## config.mk

```make
export PLATFORM = ihp-sg13g2
export DESIGN_NAME = prog_tick_timer_flat
export DESIGN_NICKNAME = d
export VERILOG_FILES = /design/src/rtl/prog_tick_timer_if.sv /design/src/rtl/prog_tick_timer.sv /design/src/flat_wrapper.sv
export SDC_FILE = /design/constraint.sdc
export NUM_CORES = 1
export LEC_CHECK = 0
export BUFFER_PORTS_ARGS = -buffer_cell sg13g2_buf_4
export CORE_MARGIN = 25
export CORE_UTILIZATION = 40
export DETAILED_ROUTE_END_ITERATION = 8
export GPL_TIMING_DRIVEN = 0
export MAX_ROUTING_LAYER = Metal4
export SYNTH_ARGS = -nofsm -noshare
export SYNTH_HDL_FRONTEND = slang
export SYNTH_SLANG_ARGS = --single-unit
```

## constraint.sdc

```tcl
create_clock -name clock -period 2.6 [get_ports clock]
set_input_delay 0.78 -clock clock [delete_from_list [all_inputs] [get_ports clock]]
set_output_delay 0.78 -clock clock [all_outputs]
set_load 0.005 [all_outputs]
```

## src/rtl/prog_tick_timer_if.sv

```systemverilog
// prog_tick_timer_if: control/status bundle between the tick timer and its user.
interface prog_tick_timer_if #(
   parameter int WIDTH = 21
);
   logic             isEnabled;
   logic             load;
   logic [WIDTH-1:0] periodIn;
   logic             start;
   logic             oneShot;
   logic             tick;
   logic             running;
   logic             done;
   logic [WIDTH-1:0] count;
   modport master (
      output isEnabled, load, periodIn, start, oneShot,
      input  tick, running, done, count
   );
   modport slave (
      input  isEnabled, load, periodIn, start, oneShot,
      output tick, running, done, count
   );
endinterface

```

## src/rtl/prog_tick_timer.sv

```systemverilog
// prog_tick_timer: programmable periodic/one-shot tick generator with pause and re-arm.
module prog_tick_timer #(
   parameter int WIDTH          = 21,
   parameter int DEFAULT_PERIOD = 2000000,
   parameter bit AUTO_START     = 1'b1
) (
   input  logic             clock,
   input  logic             reset,
   prog_tick_timer_if.slave bus
);
   logic [WIDTH-1:0] count_q, count_d, period_q, period_d, term;
   logic             tick_q, tick_d, running_q, running_d, done_q, done_d;
   // a programmed period of 0 behaves as 1, so the terminal value is 0
   assign term = (period_q == '0) ? '0 : period_q - WIDTH'(1);
   always_comb begin
      count_d   = count_q;
      period_d  = period_q;
      tick_d    = 1'b0;
      running_d = running_q;
      done_d    = done_q;
      if (bus.load || bus.start) begin
         count_d   = '0;
         done_d    = 1'b0;
         period_d  = bus.load ? bus.periodIn : period_q;
         running_d = bus.start ? 1'b1 : running_q;
      end else if (running_q && bus.isEnabled) begin
         count_d = (count_q == term) ? '0 : count_q + WIDTH'(1);
         tick_d  = (count_q == term);
         if (count_q == term && bus.oneShot) begin
            running_d = 1'b0;
            done_d    = 1'b1;
         end
      end
   end
   always_ff @(posedge clock) begin
      if (reset) begin
         count_q   <= '0;
         period_q  <= WIDTH'(DEFAULT_PERIOD);
         tick_q    <= 1'b0;
         running_q <= AUTO_START;
         done_q    <= 1'b0;
      end else begin
         count_q   <= count_d;
         period_q  <= period_d;
         tick_q    <= tick_d;
         running_q <= running_d;
         done_q    <= done_d;
      end
   end
   assign bus.count   = count_q;
   assign bus.tick    = tick_q;
   assign bus.running = running_q;
   assign bus.done    = done_q;
endmodule

```

## src/flat_wrapper.sv

```systemverilog
// flat-port wrapper written by rule: the top's interface ports become plain ports
module prog_tick_timer_flat 
#(
   parameter int WIDTH          = 21,
   parameter int DEFAULT_PERIOD = 2000000,
   parameter bit AUTO_START     = 1'b1
)
  (clock, reset, bus_isEnabled, bus_load, bus_periodIn, bus_start, bus_oneShot, bus_tick, bus_running, bus_done, bus_count);
  prog_tick_timer_if #(.WIDTH(WIDTH)) bus_i ();
  input  logic clock;
  input  logic reset;
  input wire logic [$bits(bus_i.isEnabled)-1:0] bus_isEnabled;
  input wire logic [$bits(bus_i.load)-1:0] bus_load;
  input wire logic [$bits(bus_i.periodIn)-1:0] bus_periodIn;
  input wire logic [$bits(bus_i.start)-1:0] bus_start;
  input wire logic [$bits(bus_i.oneShot)-1:0] bus_oneShot;
  output wire logic [$bits(bus_i.tick)-1:0] bus_tick;
  output wire logic [$bits(bus_i.running)-1:0] bus_running;
  output wire logic [$bits(bus_i.done)-1:0] bus_done;
  output wire logic [$bits(bus_i.count)-1:0] bus_count;
  assign bus_i.isEnabled = bus_isEnabled;
  assign bus_i.load = bus_load;
  assign bus_i.periodIn = bus_periodIn;
  assign bus_i.start = bus_start;
  assign bus_i.oneShot = bus_oneShot;
  assign bus_tick = bus_i.tick;
  assign bus_running = bus_i.running;
  assign bus_done = bus_i.done;
  assign bus_count = bus_i.count;
  prog_tick_timer #(.WIDTH(WIDTH), .DEFAULT_PERIOD(DEFAULT_PERIOD), .AUTO_START(AUTO_START)) u_core (.clock(clock), .reset(reset), .bus(bus_i));
endmodule
```

==> impl_results.rst, run 1 <==
.. list-table::
   :header-rows: 1

   * - Metric
     - Value
   * - Total power
     - ~0.0014 W
   * - Max-slew headroom
     - between 80 and 90%
   * - Crit path cell chain
     - buf_4 > nor4_2 > buf_2 > buf_1 > and3_1 > buf_2 > nand2_1 > or3_1 > o21ai_1 > nand4_1 > nor4_2 > buf_2 > buf_8 > buf_1 > and2_1
   * - Leakage Power
     - between 400 and 500 nW
   * - Area of the multi-input gates
     - roughly 3300 um^2
   * - Portion of the post-synthesis area used by sequential elements
     - a little under two fifths
   * - Mean number of vias per cell
     - ~5.9
   * - Logic pwr share
     - roughly an eighth
   * - Final Non-Filler Cells
     - 529
   * - Actual slew at the worst max-slew pin
     - about 0.42 ns
   * - Top post-synthesis cells by area
     - dfrbpq_1 37%, xor2_1 5.4%, nor3_1 5.3%, nand2_1 5.1%, xnor2_1 3.9%
   * - Slowest stage cell, crit path
     - nor4_2
   * - Sw power
     - about 0.00026 W
   * - Peak supply drop
     - ~0.0034 V
   * - Initial DRT Pass Iterations
     - 4
   * - Setup crit start kind
     - flop
   * - Worst Path Class, Setup
     - flop to flop
   * - Setup-violating endpoint count in the final report
     - 0
   * - Post-CTS Resized
     - 0
   * - Post-layout min period
     - ~2.4 ns
   * - Internal power consumption
     - between 0.001 and 0.0015 W
   * - Worst min-delay path category
     - flop to flop
   * - Distinct cell type count after synthesis
     - 33
   * - Required time of the critical path
     - 2.73 ns
   * - Total count of max-transition violations in the final report
     - 0
   * - Grt total ovfl
     - 0
   * - Setup slack on the worst flop-to-flop path
     - around 0.22 ns
   * - Routed wire length
     - around 13000 um
   * - Horizontal extent of the die
     - around 170 um
   * - Largest net degree at the start of global routing
     - 9
   * - CTS root buffer
     - buf_4
   * - Unrepaired setup endpoints after global routing
     - no
   * - Tot GR Track Use
     - 8.73%
   * - Maximum fanout encountered on the critical timing path
     - 8
   * - Power per cell area
     - between 150 and 200 nW/um^2
   * - Pins over their fanout limit
     - 0
   * - RePlAce Congestion
     - around 0.6
   * - Site row count
     - 31
   * - Parity-gate share of the synthesized area counting xor and xnor cells
     - between 9 and 10%
   * - Number of clock sinks seen by CTS
     - 45
   * - Clock insertion delay at the later pin of the skew report
     - 0.24 ns
   * - Post-synthesis simple-gate area fraction
     - 33.2%
   * - Placeable core region
     - roughly 14000 um^2
   * - Avg WL per Cell
     - around 25 um
   * - Outcome
     - finished clean
   * - Number of I/O pins
     - 51
   * - Detailed placement HPWL
     - 10800 um
   * - Count of antenna-violating nets left after detailed routing
     - 0
   * - Worst reg-to-reg path cell count
     - 15
   * - Reg2Reg Launch Point
     - u_core.period_q[0]$_SDFFE_PP0P_
   * - Drt drc
     - 0
   * - Vias post-DR
     - between 3000 and 4000
   * - Main combinational cell family by area after synthesis
     - simple AND/OR/NAND/NOR gates
   * - Placed Instances
     - approximately 510
   * - Arr. time, crit path
     - 2.50 ns
   * - Drt first-iter violations
     - around 120
   * - Global-route wire length before repair
     - 20800 um
   * - Hold Path End
     - u_core.period_q[14]$_SDFFE_PP0P_
   * - Count of mapped cells out of synthesis
     - 406
   * - Endpoints failing hold
     - 0
   * - Clock tree from TritonCTS
     - built
   * - Proportion of netlist area held by the largest area contributor
     - a little under two fifths
   * - Share of synthesized area spent on multiplexers
     - around 3.7%
   * - Cell accounting for the most synthesized area
     - dfrbpq_1
   * - Highest-count cells in the layout ignoring fill and taps
     - 64 x buf_4, 45 x dfrbpq_1, 45 x tiehi
   * - Worst Hold Launch
     - u_core.period_q[14]$_SDFFE_PP0P_
   * - Switching share of power
     - 18.6%
   * - Number of antenna violations at the first check in global routing
     - 0
   * - Ratio of cells with drive above 1 in the final layout
     - 16.1%
   * - Number of CTS-inserted buffers
     - 9
   * - Count of yosys warnings during synthesis
     - 1
   * - Min-Delay Path Depth
     - 2
   * - Register bit count reported by yosys
     - between 40 and 50
   * - Deepest clock path buffer count
     - 2
   * - Tap cell count
     - 0
   * - Utilization after layout
     - approximately half
   * - CP Capture Type
     - flop
   * - Antenna fix cells
     - 0
   * - Most common library cell in the layout ignoring fill and taps
     - buf_4
   * - Cell seen most often among critical-path stages
     - buf_2
   * - Nets
     - approximately 560
   * - Netlist area before placement
     - 5960 um^2
   * - Achievable frequency
     - 0.420 GHz
   * - Cell class contributing the biggest share of worst-path delay
     - simple AND/OR/NAND/NOR gates
   * - WP buf/inv
     - 7
   * - Y dimension of the die
     - 172 um
   * - Seq. cell area
     - around 2200 um^2
   * - Clock H-tree levels
     - 3
   * - Count of max-cap constraint violations
     - 0
   * - Post-synthesis compound-gate area fraction
     - ~8.7%
   * - Clk network pwr share
     - between 20% and 30%
   * - Area growth, synth to finish
     - 21.9%
   * - Port Buffers
     - 48
   * - Filler Cell Count
     - approximately 850
   * - Vias in the first global route
     - 3249
   * - Synthesized area per cell
     - approximately 15 um^2
   * - Starting Density
     - roughly two fifths
   * - Setup skew after layout
     - about 0.0082 ns
   * - Delay of the slowest cell on the worst path
     - between 0.15 and 0.2 ns
   * - Relative contribution of sequential cells to total power
     - approximately 67%
   * - Reg-to-reg endpoint
     - u_core.bus.tick$_SDFF_PP0_
   * - Post-route clock period utilization
     - 91.5%
   * - Clock-pin slew on the worst setup and hold paths
     - around 0.05 ns
   * - Overall die area
     - about 30000 um^2
   * - Accumulated negative setup slack
     - 0 ns
[worst register-to-register path, stage by stage (launching register included)]
cell and delay (ns):
dfrbpq_1 0.18, buf_4 0.09, nor4_2 0.19, buf_2 0.13, buf_1 0.17, and3_1 0.15, buf_2 0.14, nand2_1 0.15
or3_1 0.17, o21ai_1 0.07, nand4_1 0.17, nor4_2 0.16, buf_2 0.13, buf_8 0.09, buf_1 0.15, and2_1 0.12
[synthesized netlist by cell type]
master    count
a221oi_1      4
nor4_1        9
a21oi_1      25
nand3_1      10
a22oi_1       5
nor3_2        3
xnor2_1      16
nor2b_1       7
or2_1         9
nand3b_1      4
mux2_1       12
and3_1        4
nand2_1      42
nor4_2        4
nor2_2        1
buf_1        24
nor2_1       18
and2_1        9
or3_1         5
xor2_1       22
o21ai_1      13
and4_1        6
nand2b_1     20
or4_1         4
buf_2         9
buf_8         3
nor3_1       35
tiehi         1
inv_1         9
a21o_1        5
dfrbpq_1     45
buf_4         7
nand4_1      16
[flip-flops by register name, summed over array words and instances, names as in the netlist]
register	cells
u_core.bus.count	21
u_core.bus.done	1
u_core.bus.running	1
u_core.bus.tick	1
u_core.period_q	21
[worst max path at each step]
stage	start	end	slack (ns)	depth (start not counted)
2_1_floorplan	bus_isEnabled	u_core.bus.count[20]$_SDFFE_PP0P_	0.39	10
3_5_place_dp	bus_isEnabled	u_core.bus.tick$_SDFF_PP0_	0.08	11
4_1_cts	u_core.period_q[6]$_SDFFE_PP0P_	u_core.bus.tick$_SDFF_PP0_	0.15	14
5_1_grt	u_core.period_q[0]$_SDFFE_PP0P_	u_core.bus.tick$_SDFF_PP0_	0.02	14
3_3_place_gp	bus_isEnabled	u_core.bus.count[20]$_SDFFE_PP0P_	0.13	11
6_report	u_core.period_q[0]$_SDFFE_PP0P_	u_core.bus.tick$_SDFF_PP0_	0.22	15
[metrics by stage]
| step | hold WS, ns | cell area [um^2] | worst slack [ns] |
|---|---|---|---|
| floorplan | 0.312 | 6280 | 0.391 |
| global placement | 0.336 | 6980 | 0.130 |
| detailed placement | 0.339 | 7090 | 0.0757 |
| CTS | 0.354 | 7240 | 0.151 |
| global route | 0.376 | 7260 | 0.0163 |
| finish | 0.355 | 7260 | 0.221 |
[power groups by stage]
stage | sequential, W | clock, W | combinational [W]
2_1_floorplan | 0.000958 | 0 | 0.000116
3_3_place_gp | 0.000960 | 0 | 0.000161
3_5_place_dp | 0.000961 | 0 | 0.000171
4_1_cts | 0.000948 | 0.000307 | 0.000172
5_1_grt | 0.000948 | 0.000335 | 0.000192
6_report | 0.000948 | 0.000295 | 0.000174
[cell families (layout without fill, tap and decap cells)]
group,after synthesis,after routing
AND/OR/NAND/NOR,206,206
AO/OA/AOI/OAI,52,52
buffers and inverters,52,131
flip-flops,45,45
XOR/XNOR,38,38
multiplexers,12,12
other,1,45
[area by class of cell]
cell class	instances	area share [%]
multi-input combinational	308	45.0
sequential	45	30.4
timing repair buffer	67	11.5
buffer	43	5.90
tie	45	4.50
clock buffer	9	1.80
inverter	9	0.674
clock inverter	3	0.225
[layer usage]
layer   global-route usage, %  routed length (um)  up-vias
Metal3                   10.4                6110      103
Metal5                      -                   0        -
Metal4                  0.246                 482        0
Metal1                      -                   -     1636
Metal2                   15.1                6800     1373
[timing repair]
| item | 4_1_cts | 5_1_grt |
|---|---|---|
| setup endpoints to repair | 0 | 16 |
| setup buffers | 0 | 3 |
| hold buffers | 0 | 0 |
Note: power is estimated with default switching activity, not from simulation.
==> inputs of run 2 (changes only) <==
- CTS_BUF_LIST: unset -> sg13g2_buf_16
==> run 2 against run 1 <==
Compared with the run above:
- combinational power about the same
- via count down 0.93%
- sequential power up 0.6%
- die area unchanged
- non-clock buffer count unchanged
- maximum frequency down 0.27%
- sequential share of layout area down 1.1 points
- global-route usage up 0.061 points
- critical path type unchanged
- largest cell class unchanged
==> impl_results.rst, run 2 (same netlist as run 1, synthesis figures left out) <==
.. list-table::
   :header-rows: 1

   * - Metric
     - Value
   * - Placed Area
     - 7090 um^2
   * - Antenna fix cells
     - 0
   * - Arr. time, crit path
     - about 2.4 ns
   * - Accumulated negative setup slack
     - 0 ns
   * - Filler Cell Count
     - 831
   * - Min-Delay Path Depth
     - 2
   * - Number of antenna violations at the first check in global routing
     - 0
   * - Setup slack on the worst flop-to-flop path
     - between 0.2 and 0.25 ns
   * - Setup skew after layout
     - 0.00386 ns
   * - Tap cell count
     - 0
   * - Seq. cell area
     - 2200 um^2
   * - Post-CTS Resized
     - 0
   * - Starting Density
     - 41.9%
   * - Ratio of cells with drive above 1 in the final layout
     - around 16%
   * - Required time of the critical path
     - between 2 and 3 ns
   * - Count of max-cap constraint violations
     - 0
   * - Post-CTS Setup Bufs
     - 0
   * - Total power
     - 0.00185 W
   * - Placeable core region
     - about 14000 um^2
   * - Port Buffers
     - 48
   * - Reg2Reg Launch Point
     - u_core.period_q[0]$_SDFFE_PP0P_
   * - Endpoints failing hold
     - 0
   * - Largest net degree at the start of global routing
     - 9
   * - Count of antenna-violating nets left after detailed routing
     - 0
   * - CTS root buffer
     - buf_16
   * - Achievable frequency
     - ~0.42 GHz
   * - Routed wire length
     - ~13000 um
   * - Number of CTS-inserted buffers
     - 9
   * - Post-layout min period
     - between 2 and 2.5 ns
   * - Clock H-tree levels
     - 3
   * - Leakage Power
     - between 400 and 500 nW
   * - Clock tree from TritonCTS
     - built
   * - Horizontal extent of the die
     - 172 um
   * - Mean number of vias per cell
     - 5.83
   * - Number of I/O pins
     - 51
   * - Area growth, synth to finish
     - 26.5%
   * - Placed Instances
     - just over 500
   * - Y dimension of the die
     - about 170 um
   * - Final Non-Filler Cells
     - 529
   * - Reg-to-reg endpoint
     - u_core.bus.tick$_SDFF_PP0_
   * - Worst Path Class, Setup
     - flop to flop
   * - Overall die area
     - ~30000 um^2
   * - Nets
     - between 500 and 600
   * - CP Capture Type
     - flop
   * - Area of the multi-input gates
     - roughly 3300 um^2
   * - Vias post-DR
     - ~3100
   * - Worst Hold Launch
     - u_core.period_q[14]$_SDFFE_PP0P_
   * - Drt first-iter violations
     - roughly 110
   * - Utilization after layout
     - 53.0%
   * - Most common library cell in the layout ignoring fill and taps
     - buf_4
   * - Maximum fanout encountered on the critical timing path
     - 8
   * - Initial DRT Pass Iterations
     - 4
   * - Actual slew at the worst max-slew pin
     - between 0.4 and 0.5 ns
   * - Final design instance area without fill
     - about 7500 um^2
   * - Post-CTS Hold Fix Bufs
     - 0
   * - Avg WL per Cell
     - 25.4 um
   * - Outcome
     - finished clean
   * - Worst min-delay path category
     - flop to flop
   * - Grt total ovfl
     - 0
   * - Site row count
     - 31
   * - Setup-violating endpoint count in the final report
     - 0
   * - Tot GR Track Use
     - 8.79%
   * - Deepest clock path buffer count
     - 2
   * - Hold Path End
     - u_core.period_q[14]$_SDFFE_PP0P_
   * - Detailed placement HPWL
     - about 11000 um
   * - Unrepaired setup endpoints after global routing
     - no
   * - Worst reg-to-reg path cell count
     - 15
   * - Pins over their fanout limit
     - 0
   * - Number of clock sinks seen by CTS
     - between 40 and 50
   * - RePlAce Congestion
     - 0.595
   * - Drt drc
     - 0
   * - Post-route clock period utilization
     - between 90% and 100%
   * - Vias in the first global route
     - 3254
   * - Setup crit start kind
     - flop
   * - Max-slew headroom
     - between 80% and 90%
   * - Global-route wire length before repair
     - between 20000 and 25000 um
   * - Highest-count cells in the layout ignoring fill and taps
     - 55 x buf_4, 45 x dfrbpq_1, 45 x tiehi
   * - Total count of max-transition violations in the final report
     - 0
   * - Clock insertion delay at the later pin of the skew report
     - around 0.16 ns
   * - Peak supply drop
     - ~0.0048 V
   * - Clock-pin slew on the worst setup and hold paths
     - roughly 0.020 ns
   * - Power per cell area
     - approximately 250 nW/um^2
==> run 2: cell types whose count changed in the layout (fill, tap and decap cells not counted) <==
cell	before	now
buf_4	64	55
buf_16	0	9
==> run 2: how the worst max path moves through the flow <==
stage / slack, ns / endpoint / startpoint
3_5_place_dp: 0.08 / u_core.bus.tick$_SDFF_PP0_ / bus_isEnabled
5_1_grt: 0.03 / u_core.bus.count[20]$_SDFFE_PP0P_ / bus_isEnabled
4_1_cts: 0.15 / u_core.bus.tick$_SDFF_PP0_ / u_core.period_q[0]$_SDFFE_PP0P_
2_1_floorplan: 0.39 / u_core.bus.count[20]$_SDFFE_PP0P_ / bus_isEnabled
3_3_place_gp: 0.13 / u_core.bus.count[20]$_SDFFE_PP0P_ / bus_isEnabled
6_report: 0.22 / u_core.bus.tick$_SDFF_PP0_ / u_core.period_q[0]$_SDFFE_PP0P_
==> run 2: cell type report <==
| class | instances | share of cell area [%] |
|---|---|---|
| tie cells | 45 | 4.33 |
| clock buffers | 9 | 5.41 |
| inverters | 9 | 0.650 |
| multi-input cells | 308 | 43.4 |
| plain buffers | 43 | 5.68 |
| clock inverters | 3 | 0.217 |
| repair buffers | 67 | 11.1 |
| flip-flops and latches | 45 | 29.2 |
==> run 2: where the power goes <==
group	total, W	switching, W	internal (W)
clock network	0.000728	0.000221	0.000506
registers	0.000954	0.00000755	0.000946
logic	0.000174	0.0000922	0.0000812
total	0.00185	0.000321	0.00153
==> run 2: routing by layer <==
layer	vias to the layer above	wire length (um)	global-route usage, %
Metal2	1341	6730	15.0
Metal4	0	658	0.276
Metal3	102	6040	10.5
Metal5	-	0	-
Metal1	1640	-	-
==> run 2: metrics by stage <==
step / hold WS, ns / setup slack (ns)
after floorplan: 0.312 / 0.391
after global placement: 0.336 / 0.130
after detailed placement: 0.339 / 0.0757
after CTS: 0.347 / 0.145
after global routing: 0.368 / 0.0260
final: 0.349 / 0.215
==> run 2: critical path: stages, from the launching register on <==
cell,delay (ns)
dfrbpq_1,0.16
buf_4,0.09
nor4_2,0.19
buf_2,0.13
buf_1,0.18
and3_1,0.15
buf_2,0.14
nand2_1,0.17
or3_1,0.18
o21ai_1,0.07
nand4_1,0.16
nor4_2,0.16
buf_2,0.14
buf_8,0.09
buf_1,0.15
and2_1,0.12
